<file path="config.mk">
export PLATFORM = ihp-sg13g2
export DESIGN_NAME = spi_frame_arbiter
export DESIGN_NICKNAME = d
export VERILOG_FILES = /design/src/rtl/spi_pkg.sv /design/src/rtl/spi_frame_slot.sv /design/src/rtl/spi_frame_arbiter.sv
export SDC_FILE = /design/constraint.sdc
export NUM_CORES = 1
export LEC_CHECK = 0
export ABC_AREA = 0
export BUFFER_PORTS_ARGS = -buffer_cell sg13g2_buf_2
export CORE_MARGIN = 30
export CORE_UTILIZATION = 31
export DETAILED_ROUTE_END_ITERATION = 7
export GPL_TIMING_DRIVEN = 0
export MAX_ROUTING_LAYER = Metal4
export PLACE_DENSITY = 0.61
export SLEW_MARGIN = 0
export SYNTH_ARGS = -nofsm -noshare
export SYNTH_HDL_FRONTEND = slang
export SYNTH_HIERARCHICAL = 1
export SYNTH_SLANG_ARGS = --single-unit
export TNS_END_PERCENT = 50
</file>
<file path="constraint.sdc">
create_clock -name clk -period 2.7 [get_ports clk]
set_input_delay 0.81 -clock clk [delete_from_list [all_inputs] [get_ports clk]]
set_output_delay 0.81 -clock clk [all_outputs]
set_load 0.02 [all_outputs]
</file>
<file path="src/rtl/spi_pkg.sv">
// Shared definitions for the SPI frame arbiter: arbiter state encoding,
// default frame width and a constant-evaluable clog2 for channel index width.
package spi_pkg;

  localparam int DEFAULT_DATA_W = 24;

  typedef enum logic {
    IDLE  = 1'b0,
    OFFER = 1'b1
  } arb_state_t;

  function automatic int clog2(input int value);
    int r;
    r = 0;
    for (int i = 0; i < 31; i++) begin
      if ((1 << i) < value) r = i + 1;
    end
    return r;
  endfunction

endpackage

</file>
<file path="src/rtl/spi_frame_slot.sv">
// One listener channel: interrupt edge detect, frame capture register, pending flag
// and sticky overrun flag (overrun logic present only with SPI_ARB_OVERRUN_EN).
module spi_frame_slot
  import spi_pkg::*;
#(
  parameter int DATA_W = DEFAULT_DATA_W
) (
  input  logic              clk,
  input  logic              rst_n,
  input  logic              irq,
  input  logic [DATA_W-1:0] data,
  input  logic              load,
  input  logic              overrun_clr,
  output logic [DATA_W-1:0] hold,
  output logic              pend,
  output logic              overrun
);

  logic irq_q;
  logic rise;

  assign rise = irq & ~irq_q;

  // A capture in the same cycle as a load keeps pend set: the output takes the
  // old hold value while the new frame replaces it.
  always_ff @(posedge clk) begin
    if (!rst_n) begin
      irq_q <= 1'b1;
      hold  <= '0;
      pend  <= 1'b0;
    end else begin
      irq_q <= irq;
      if (rise) begin
        hold <= data;
        pend <= 1'b1;
      end else if (load) begin
        pend <= 1'b0;
      end
    end
  end

`ifdef SPI_ARB_OVERRUN_EN
  always_ff @(posedge clk) begin
    if (!rst_n) begin
      overrun <= 1'b0;
    end else begin
      overrun <= (rise & pend & ~load) | (overrun & ~overrun_clr);
    end
  end
`else
  logic unused_clr;
  assign unused_clr = overrun_clr;
  assign overrun    = 1'b0;
`endif

endmodule

</file>
<file path="src/rtl/spi_frame_arbiter.sv">
// Round-robin arbiter delivering captured SPI frames to one valid/ready port.
// Optional overrun flags are built when SPI_ARB_OVERRUN_EN is defined.
// Handshake: a frame transfers on a cycle where out_valid & out_ready; out_valid,
// out_data and out_ch stay stable until that cycle and out_ready is ignored when idle.
module spi_frame_arbiter
  import spi_pkg::*;
#(
  parameter  int N_CH   = 4,
  parameter  int DATA_W = DEFAULT_DATA_W,
  localparam int CH_W   = clog2(N_CH)
) (
  input  logic                   clk,
  input  logic                   rst_n,
  input  logic [N_CH-1:0]        irq_in,
  input  logic [N_CH*DATA_W-1:0] data_in,
  output logic                   out_valid,
  input  logic                   out_ready,
  output logic [DATA_W-1:0]      out_data,
  output logic [CH_W-1:0]        out_ch,
  output logic [N_CH-1:0]        overrun,
  input  logic [N_CH-1:0]        overrun_clr,
  output logic                   dbg_state
);

  logic [DATA_W-1:0] hold [N_CH];
  logic [N_CH-1:0]   pend;
  logic [N_CH-1:0]   load;

  for (genvar k = 0; k < N_CH; k++) begin : g_slot
    spi_frame_slot #(.DATA_W(DATA_W)) u_slot (
      .clk         (clk),
      .rst_n       (rst_n),
      .irq         (irq_in[k]),
      .data        (data_in[k*DATA_W +: DATA_W]),
      .load        (load[k]),
      .overrun_clr (overrun_clr[k]),
      .hold        (hold[k]),
      .pend        (pend[k]),
      .overrun     (overrun[k])
    );
  end

  arb_state_t        state_q, state_d;
  logic [CH_W-1:0]   last, last_d;
  logic              valid_d;
  logic [DATA_W-1:0] data_d;
  logic [CH_W-1:0]   ch_d;
  logic [CH_W-1:0]   base;
  logic [CH_W-1:0]   sel;
  logic              sel_found;
  logic              handshake;

  assign handshake = out_valid & out_ready;
  assign dbg_state = state_q;

  // While offering, a reselect happens only on acceptance, at which point last
  // becomes out_ch; searching from out_ch here avoids waiting for last to update.
  assign base = (state_q == OFFER) ? out_ch : last;

  always_comb begin
    sel_found = 1'b0;
    sel       = '0;
    for (int i = 1; i <= N_CH; i++) begin
      if (!sel_found && pend[CH_W'((int'(base) + i) % N_CH)]) begin
        sel_found = 1'b1;
        sel       = CH_W'((int'(base) + i) % N_CH);
      end
    end
  end

  always_comb begin
    state_d = state_q;
    valid_d = out_valid;
    data_d  = out_data;
    ch_d    = out_ch;
    last_d  = last;
    load    = '0;
    case (state_q)
      IDLE: begin
        if (sel_found) begin
          load[sel] = 1'b1;
          valid_d   = 1'b1;
          data_d    = hold[sel];
          ch_d      = sel;
          state_d   = OFFER;
        end
      end
      OFFER: begin
        if (handshake) begin
          last_d = out_ch;
          if (sel_found) begin
            load[sel] = 1'b1;
            data_d    = hold[sel];
            ch_d      = sel;
          end else begin
            valid_d = 1'b0;
            state_d = IDLE;
          end
        end
      end
      default: state_d = IDLE;
    endcase
  end

  always_ff @(posedge clk) begin
    if (!rst_n) begin
      state_q   <= IDLE;
      out_valid <= 1'b0;
      out_data  <= '0;
      out_ch    <= '0;
      last      <= CH_W'(N_CH - 1);
    end else begin
      state_q   <= state_d;
      out_valid <= valid_d;
      out_data  <= data_d;
      out_ch    <= ch_d;
      last      <= last_d;
    end
  end

endmodule

</file>
==> flow_summary.json, run 1 <==
{
  "worstPathCellList": "buf_8, mux2_1, buf_4, buf_1, nor2_1, a221oi_1, a21oi_1, buf_4, buf_1, a22oi_1, a21oi_1",
  "route.detailed.drc": 0,
  "critical_path_arrival_ns": 2.21,
  "worstRegToRegCells": 11,
  "final_critical_path_setup_slack_ns": 0.730,
  "post_cts_resized": 0,
  "p_int_w": 0.00484,
  "setup.worst_path.start_class": "flop",
  "layout_commonest_cell": "and2_1",
  "clock.fmax_ghz": 0.508,
  "routabilityCongestion": 0.640,
  "whs_path_cells": 2,
  "h-tree-depth": 5,
  "wirelength_microns": 33400,
  "die_w_microns": 265,
  "rsz_0062_raised_after_global_routing": "no",
  "static-leakage-power_nw": 1650,
  "fin_crit_ns": 1.97,
  "detailroute.wirelength.metal4_microns": 1460,
  "slew_viol_final": 0,
  "io_buffer_count": 129,
  "final_count_of_hold_timing_violations": 0,
  "p_sw_share_pct": 18.4,
  "hpwl_microns": 27900,
  "diodes": 0,
  "yosysTopAreaCellShare_pct": 50.3,
  "syn_area_per_cell_sq_um": 19.1,
  "layout.cells.most_common_list": "and2_1, buf_2, dfrbpq_1, tiehi, mux2_1",
  "clk_transition_reported_paths_ns": 0.03,
  "layout-area-overhead-vs-synth_pct": 30.4,
  "netlist_instances": 684,
  "crit_required_ns": 2.94,
  "io-pin-count": 139,
  "placementRows": 54,
  "metal3_length_microns": 15000,
  "wl_per_cell_microns": 32.1,
  "cts_tree": "done",
  "grt_start_max_net_pins": 17,
  "cts.path.max_buffers": 3,
  "regToRegStartpoint": "dbg_state",
  "finalSetupViolCount": 0,
  "clkSinkCount": 134,
  "clk_root_buffer_cell": "buf_8",
  "max_slew.worst_pin.slew_ns": 0.437,
  "timing.setup.critical_path_class": "reg2reg",
  "post_synth_main_area_contributors": "dfrbpq_1, and2_1, mux2_1",
  "cpPeakStageDelay_ns": 0.40,
  "setup_total_negative_slack_ns": 0,
  "wl_metal2_microns": 17000,
  "worst_setup_path_end_kind": "flop",
  "grt_pass1_wl_microns": 47000,
  "holdBufCountCts": 0,
  "drv_fanout": 1,
  "final.period_utilization_pct": 73.0,
  "status": "finished with violations",
  "detailroute.via_count": 5625,
  "worst_setup_path_startpoint": "dbg_state",
  "worst_skew_pair_latency_ns": 0.37,
  "hold_class": "reg2reg",
  "viasPerCell": 5.40,
  "post_synth_num_cell_types": 29,
  "number_of_antenna_violations_at_the_first_check_in_global_routing": 0,
  "detail_route.first_pass.iterations": 4,
  "global_route.overflow_total": 0,
  "starting_utilization_of_the_core_area_pct": 31.3,
  "critical-path-slowest-cell": "a221oi_1",
  "hold_path_startpoint": "g_slot[3].u_slot/irq_q",
  "nWellTaps": 0,
  "total_routing_resource_utilization_after_global_routing_pct": 8.75,
  "nets": 1144,
  "pre_cts_slack_ns": 0.405,
  "share_comb_of_total_power_pct": 9.6,
  "net-switching-power_w": 0.00109,
  "yosysWarnings": 7,
  "failed_checks": "max-fanout violations",
  "max_cap_viol": 0,
  "ir_drop_mv": 7.51,
  "grt_pass1_vias": 6083,
  "power_frac_clock_pct": 42.0,
  "crit_fanout": 8,
  "power.density_cell_area_nw_per_um2": 349,
  "hold_path_end": "g_slot[3].u_slot/pend",
  "post-cts-setup-buffers": 0,
  "drtIter0Drc": 295,
  "finish.utilization_pct": 40.7,
  "dieArea_sq_um": 70300,
  "seq_power_share_pct": 48.4,
  "synth.largest_area_cell": "dfrbpq_1",
  "ant_nets": 0,
  "drive_gt1_share_pct": 23.2,
  "fp.dieH_microns": 265,
  "placeableCoreArea_sq_um": 41700,
  "synth_sequential_area_ratio_pct": 50.3,
  "netlist_area_sq_um": 13000,
  "tritoncts.num_buffers": 49,
  "max_slew_margin_pct": 82.6,
  "r2r_setup_slack_ns": 0.73,
  "finalClockSkew_ns": 0.00459,
  "worst_r2r_endpoint": "out_data[10]",
  "synth.ff_latch_count": 134
}
power by group through the flow:
stage	sequential [W]	combinational (W)	clock, W
floorplan	0.00290	0.000314	0
global route	0.00288	0.000628	0.00261
detailed placement	0.00289	0.000573	0
CTS	0.00287	0.000576	0.00251
global placement	0.00289	0.000547	0
finish	0.00287	0.000571	0.00249
kinds of logic (layout without fill, tap and decap cells):
logic type      after synthesis  count (layout)  synth area share, %
simple gates                243             243                 17.0
flops                       134             134                 50.3
compound gates              129             129                 10.5
mux                          99              99                 14.0
buf+inv                      70             298                 7.64
other cells                   9             138                0.501
worst max-delay path: cells and delay by family, from the launching register on:
kind,cells,cell delay [ns]
compound gates,4,0.80
buf+inv,5,0.64
flops,1,0.19
mux,1,0.14
simple gates,1,0.09
layout make-up:
| type | instances | area, sq um |
|---|---|---|
| fill | 2625 | 24700 |
| clock inverter | 6 | 32.7 |
| tie | 138 | 1000 |
| timing repair buffer | 173 | 1490 |
| clock buffer | 49 | 1500 |
| multi-input combinational | 471 | 5420 |
| buffer | 58 | 931 |
| sequential | 134 | 6560 |
| inverter | 12 | 65.3 |
worst max-delay path by stage:
stage,cells after the start,to,slack (ns)
floorplan,6,g_slot[0].u_slot/pend,0.98
global placement,7,out_data[14],0.47
detailed placement,8,out_data[14],0.40
CTS,11,out_data[8],0.75
global route,11,out_data[10],0.54
finish,11,out_data[10],0.73
routing by layer:
metal   part of all wire [%]  global-route usage, %  vias up
Metal2                    51                   15.6     2463
Metal5                     0                      -        -
Metal4                   4.4                 0.0929        0
Metal1                     -                      -     3025
Metal3                    45                   10.2      137
stage by stage:
| stage | instances | total power (W) | area [sq um] | hold slack [ns] |
|---|---|---|---|---|
| 6_report | 1041 | 0.00593 | 17000 | 0.333 |
| 5_1_grt | 1041 | 0.00612 | 17000 | 0.354 |
| 4_1_cts | 1041 | 0.00596 | 17000 | 0.329 |
| 3_5_place_dp | 986 | 0.00347 | 15500 | 0.326 |
| 3_3_place_gp | 942 | 0.00344 | 15200 | 0.317 |
| 2_1_floorplan | 813 | 0.00322 | 14000 | 0.300 |
flip-flops by register name (all words and copies together), names as in the netlist:
register,cells
g_slot.u_slot/hold,96
last,2
out_ch,2
g_slot.u_slot/irq_q,4
g_slot.u_slot/pend,4
out_valid,1
out_data,24
dbg_state,1
cells in the mapped netlist (all sizes together):
| library cell | count |
|---|---|
| and2 | 196 |
| dfrbpq | 134 |
| mux2 | 99 |
| buf | 58 |
| a21oi | 38 |
| o21ai | 38 |
| a221oi | 25 |
| a22oi | 21 |
| nand2b | 15 |
| inv | 12 |
| nor2b | 10 |
| a21o | 7 |
| nand3 | 7 |
| nor2 | 7 |
| tiehi | 5 |
| tielo | 4 |
| nand2 | 2 |
| nor3 | 2 |
| or2 | 2 |
| and3 | 1 |
| and4 | 1 |
Note: power is estimated with default switching activity, not from simulation.
==> run 2, diff against run 1 <==
Clock period 2.7 ns to 2 ns, I/O delays scaled along.
==> run 2 against run 1 <==
The flow still finishes with violations (max-fanout violations). Largest power group unchanged. Routed wire length up 0.43%. Hold slack barely moved. Setup slack lost 0.61 ns. Power rose by 35%. First-iteration DRC count is 15% lower. Cell count rose by 0.58%.
==> flow_summary.json, run 2 (same netlist as run 1, synthesis figures left out) <==
{
  "largest_register": "g_slot.u_slot/hold",
  "worstPathCellList": "buf_8, mux2_1, buf_4, buf_2, a21o_1, a22oi_1, o21ai_1, buf_1, buf_1, a221oi_1, a21oi_1",
  "fin_crit_ns": 1.88,
  "slew_viol_final": 0,
  "max_slew_margin_pct": 85.2,
  "placementRows": 54,
  "final_count_of_hold_timing_violations": 0,
  "drv_fanout": 1,
  "total_routing_resource_utilization_after_global_routing_pct": 8.75,
  "p_sw_share_pct": 18.5,
  "die_w_microns": 265,
  "placed_inst_area_sq_um": 15500,
  "p_int_w": 0.00654,
  "seq_power_share_pct": 48.3,
  "route.detailed.drc": 0,
  "timing.setup.critical_path_class": "reg2reg",
  "diodes": 0,
  "wl_per_cell_microns": 32.0,
  "io_buffer_count": 129,
  "final.period_utilization_pct": 94.1,
  "crit_fanout": 8,
  "worst_setup_path_end_kind": "flop",
  "largest_register_ff_count": 96,
  "critical-path-top-delay-family": "compound AO/OA/AOI/OAI gates",
  "layout_commonest_cell": "and2_1",
  "crit_required_ns": 2.23,
  "final_critical_path_setup_slack_ns": 0.117,
  "dieArea_sq_um": 70300,
  "failed_checks": "max-fanout violations",
  "global_route.overflow_total": 0,
  "power.density_cell_area_nw_per_um2": 471,
  "number_of_antenna_violations_at_the_first_check_in_global_routing": 0,
  "placeableCoreArea_sq_um": 41700,
  "grt_start_max_net_pins": 17,
  "max_cap_viol": 0,
  "net-switching-power_w": 0.00149,
  "clk_transition_reported_paths_ns": 0.03,
  "layout-area-overhead-vs-synth_pct": 30.8,
  "ant_nets": 0,
  "clk_root_buffer_cell": "buf_8",
  "tritoncts.num_buffers": 49,
  "worst_path_most_repeated_cell": "buf_1",
  "holdBufCountCts": 0,
  "rsz_0062_raised_after_global_routing": "no",
  "layout.cells.most_common_list": "and2_1, buf_2, dfrbpq_1, tiehi, mux2_1",
  "timing.critical_path.buf_inv": 5,
  "drtIter0Drc": 252,
  "nWellTaps": 0,
  "power_frac_clock_pct": 42.0,
  "viasPerCell": 5.40,
  "registers_with_the_most_flip_flops": "g_slot.u_slot/hold x96, out_data x24",
  "hold_class": "reg2reg",
  "starting_utilization_of_the_core_area_pct": 31.3,
  "drive_gt1_share_pct": 23.4,
  "fp.dieH_microns": 265,
  "h-tree-depth": 5,
  "static-leakage-power_nw": 1650,
  "ff_latch_area_sq_um": 6560,
  "hpwl_microns": 27900,
  "finalInstanceArea_sq_um": 17100,
  "grt_pass1_wl_microns": 47000,
  "clkSinkCount": 134,
  "multiInputGateArea_sq_um": 5420,
  "finalClockSkew_ns": 0.00776,
  "clock.fmax_ghz": 0.531,
  "share_comb_of_total_power_pct": 9.7,
  "max_slew.worst_pin.slew_ns": 0.370,
  "wirelength_microns": 33500,
  "critical_path_arrival_ns": 2.11,
  "grt_pass1_vias": 6083,
  "critical-path-slowest-cell": "a221oi_1",
  "finish.utilization_pct": 40.9,
  "cts.path.max_buffers": 3,
  "detailroute.via_count": 5650,
  "ir_drop_mv": 9.92,
  "routabilityCongestion": 0.640,
  "layout.filler_cells": 2626,
  "finalSetupViolCount": 0,
  "status": "finished with violations",
  "cts_tree": "done",
  "nets": 1150,
  "cpPeakStageDelay_ns": 0.37,
  "worst_skew_pair_latency_ns": 0.38,
  "fin_worst_hold_slack_ns": 0.333,
  "setup.worst_path.start_class": "flop",
  "pre_cts_slack_ns": -0.0851,
  "io-pin-count": 139,
  "detail_route.first_pass.iterations": 4
}
[run 2: cell types whose count changed in the layout (fill, tap and decap cells not counted), sizes merged]
| cell | before | now |
|---|---|---|
| buf | 280 | 286 |
[run 2: through the flow]
step | instances | total power (W) | setup TNS, ns
finish | 1047 | 0.00803 | 0
global route | 1047 | 0.00827 | 0
CTS | 1041 | 0.00805 | 0
detailed placement | 986 | 0.00468 | -0.432
global placement | 942 | 0.00464 | -0.0309
floorplan | 813 | 0.00434 | 0
[run 2: worst reg2reg max path: stages, from the launching register on]
cell and delay (ns):
dfrbpq_1 0.20, buf_8 0.09, mux2_1 0.16, buf_4 0.08
buf_2 0.11, a21o_1 0.12, a22oi_1 0.08, o21ai_1 0.13
buf_1 0.12, buf_1 0.14, a221oi_1 0.37, a21oi_1 0.15
[run 2: layout make-up]
class | instances | area share, %
flip-flops and latches | 134 | 38.5
multi-input cells | 471 | 31.8
repair buffers | 179 | 9.03
clock buffers | 49 | 8.82
tie cells | 138 | 5.87
plain buffers | 58 | 5.46
inverters | 12 | 0.383
clock inverters | 6 | 0.191
[run 2: final timing paths]
check                             startpoint  slack [ns]            to  depth (start not counted)
worst max register to register     dbg_state        0.12   out_data[5]                         11
worst max-delay path               dbg_state        0.12   out_data[5]                         11
worst min register to register  out_data[16]        0.33  out_data[16]                          2
worst min-delay path            out_data[16]        0.33  out_data[16]                          2
[run 2: what timing repair did]
| action | CTS | global route |
|---|---|---|
| endpoints found under the setup margin | 0 | 19 |
| setup buffers | 0 | 6 |
| gates resized for setup | 0 | 3 |
[run 2: routing by layer]
| metal | vias to the layer above | part of all wire [%] | global-route usage [%] | wire, microns |
|---|---|---|---|---|
| Metal4 | 0 | 2.5 | 0.0929 | 847 |
| Metal1 | 3036 | - | - | - |
| Metal3 | 118 | 45 | 10.2 | 15100 |
| Metal5 | - | 0 | - | 0 |
| Metal2 | 2496 | 52 | 15.6 | 17600 |
[run 2: power by group through the flow]
stage          logic (W)  clock network, W  registers [W]
6_report        0.000780           0.00337        0.00388
3_5_place_dp    0.000773                 0        0.00391
4_1_cts         0.000778           0.00339        0.00388
5_1_grt         0.000854           0.00353        0.00389
2_1_floorplan   0.000424                 0        0.00392
3_3_place_gp    0.000739                 0        0.00390
==> run 3, diff against run 2 <==
Settings changed: CTS_BUF_LIST set to sg13g2_buf_4 sg13g2_buf_8.
==> run 3 against run 2 <==
The run still ends with max-fanout violations unresolved. Critical path type unchanged. Core utilization decreased by 0.83 points. Sequential share of layout area increased by 0.80 points. Clock skew increased by 0.0015 ns. Register-to-register slack improved by 0.03 ns. Non-clock buffer count unchanged. Global-route usage about the same. First-iteration DRC count decreased by 2.0%. Setup slack improved by 0.031 ns. Combinational power decreased by 0.6%. Highest routed layer unchanged. Hold slack got worse by 0.0028 ns. Clock-buffer cell count unchanged.
==> flow_summary.json, run 3 (same netlist as run 1, synthesis figures left out) <==
{
  "worst_skew_pair_latency_ns": 0.31,
  "max_cap_viol": 0,
  "regToRegStartpoint": "dbg_state",
  "tritoncts.num_buffers": 49,
  "number_of_antenna_violations_at_the_first_check_in_global_routing": 0,
  "ant_nets": 0,
  "slew_viol_final": 0,
  "drtIter0Drc": 247,
  "nWellTaps": 0,
  "max_slew.worst_pin.slew_ns": 0.369,
  "clk_root_buffer_cell": "buf_8",
  "crit_fanout": 8,
  "grt_pass1_vias": 6078,
  "h-tree-depth": 5,
  "hold_class": "reg2reg",
  "finish.utilization_pct": 40.0,
  "worst_path_most_repeated_cell": "buf_1",
  "hpwl_microns": 27900,
  "detail_route.first_pass.iterations": 4,
  "critical-path-top-delay-family": "compound AO/OA/AOI/OAI gates",
  "max_slew_margin_pct": 85.3,
  "timing.critical_path.buf_inv": 5,
  "io-pin-count": 139,
  "nets": 1150,
  "largest_register_ff_count": 96,
  "rsz_0062_raised_after_global_routing": "no",
  "registers_with_the_most_flip_flops": "g_slot.u_slot/hold x96, out_data x24",
  "worst_r2r_endpoint": "out_data[5]",
  "io_buffer_count": 129,
  "drv_fanout": 1,
  "crit_required_ns": 2.17,
  "drive_gt1_share_pct": 23.4,
  "ff_latch_area_sq_um": 6560,
  "hold_path_startpoint": "g_slot[1].u_slot/hold[6]",
  "layout-area-overhead-vs-synth_pct": 28.1,
  "grt_start_max_net_pins": 17,
  "final_count_of_hold_timing_violations": 0,
  "critical-path-slowest-cell": "a221oi_1",
  "hold_path_end": "out_data[6]",
  "critical_path_arrival_ns": 2.02,
  "cpPeakStageDelay_ns": 0.34,
  "fp.dieH_microns": 265,
  "clkSinkCount": 134,
  "starting_utilization_of_the_core_area_pct": 31.3,
  "dieArea_sq_um": 70300,
  "global_route.overflow_total": 0,
  "finalSetupViolCount": 0,
  "placeableCoreArea_sq_um": 41700,
  "wirelength_microns": 33400,
  "wl_per_cell_microns": 31.9,
  "worstPathCellList": "buf_8, mux2_1, buf_4, buf_2, a21o_1, a22oi_1, o21ai_1, buf_1, buf_1, a221oi_1, a21oi_1",
  "cts.path.max_buffers": 3,
  "cts_tree": "done",
  "ir_drop_mv": 7.51,
  "timing.setup.critical_path_class": "reg2reg",
  "setup.worst_path.start_class": "flop",
  "worstRegToRegCells": 11,
  "power.density_cell_area_nw_per_um2": 439,
  "worst_setup_path_end_kind": "flop",
  "route.detailed.drc": 0,
  "setup_total_negative_slack_ns": 0,
  "detailroute.via_count": 5616,
  "routabilityCongestion": 0.640,
  "layout.cells.most_common_list": "and2_1, buf_2, dfrbpq_1, tiehi, mux2_1",
  "largest_register": "g_slot.u_slot/hold",
  "layout.filler_cells": 2661,
  "viasPerCell": 5.36,
  "grt_pass1_wl_microns": 46900,
  "final.period_utilization_pct": 92.6,
  "multiInputGateArea_sq_um": 5420,
  "placementRows": 54,
  "worst_setup_path_startpoint": "dbg_state",
  "status": "finished with violations",
  "static-leakage-power_nw": 1660,
  "clock.fmax_ghz": 0.540,
  "clk_transition_reported_paths_ns": 0.03,
  "r2r_setup_slack_ns": 0.15,
  "layout_commonest_cell": "and2_1",
  "finalClockSkew_ns": 0.00925,
  "whs_path_cells": 2,
  "total_routing_resource_utilization_after_global_routing_pct": 8.73,
  "die_w_microns": 265,
  "failed_checks": "max-fanout violations",
  "fin_crit_ns": 1.85,
  "diodes": 0
}
-- run 3: cell types whose count changed in the layout (fill, tap and decap cells not counted) --
cell and change:
buf_16 -16, buf_8 +16
-- run 3: per-layer routing --
layer	up-vias	wire length (microns)	GRT usage (%)
Metal5	-	0	-
Metal4	0	900	0
Metal3	93	15000	10.2
Metal2	2485	17500	15.6
Metal1	3038	-	-
-- run 3: cell type report --
cell class                 instances  share of cell area, %
buffer                            58                   5.57
tie                              138                   5.99
clock inverter                     6                  0.195
clock buffer                      49                   6.92
inverter                          12                  0.391
timing repair buffer             179                   9.22
multi-input combinational        471                   32.4
sequential                       134                   39.3
-- run 3: worst max-delay path by stage --
stage	end	slack, ns	cells after the start
6_report	out_data[5]	0.15	11
5_1_grt	out_data[13]	0.04	11
2_1_floorplan	g_slot[0].u_slot/pend	0.49	6
3_3_place_gp	out_data[14]	-0.02	7
3_5_place_dp	out_data[14]	-0.09	8
4_1_cts	out_data[8]	0.06	11
-- run 3: metrics by stage --
step / instances / power (W) / cell area [sq um] / setup slack [ns] / hold WS (ns)
4_1_cts: 1041 / 0.00736 / 16700 / 0.0605 / 0.332
5_1_grt: 1047 / 0.00758 / 16700 / 0.0381 / 0.354
3_5_place_dp: 986 / 0.00468 / 15500 / -0.0851 / 0.326
2_1_floorplan: 813 / 0.00434 / 14000 / 0.493 / 0.300
3_3_place_gp: 942 / 0.00464 / 15200 / -0.0164 / 0.317
6_report: 1047 / 0.00733 / 16700 / 0.148 / 0.330
-- run 3: worst reg2reg max path: stages (launching register included) --
cell and delay [ns]:
dfrbpq_1 0.20, buf_8 0.09, mux2_1 0.16, buf_4 0.08, buf_2 0.11, a21o_1 0.12
a22oi_1 0.08, o21ai_1 0.14, buf_1 0.12, buf_1 0.14, a221oi_1 0.34, a21oi_1 0.14
-- run 3: power by group --
part / switching, W / total [W] / internal, W
Sequential: 0.0000649 / 0.00388 / 0.00381
Combinational: 0.000427 / 0.000775 / 0.000348
Clock: 0.000883 / 0.00268 / 0.00180
-- run 3: repair_timing --
action                     CTS  global route
setup buffers                0             6
setup endpoints to repair    0            19
hold buffers                 0             0
gates resized for setup      0             3
hold endpoints to repair     0             0
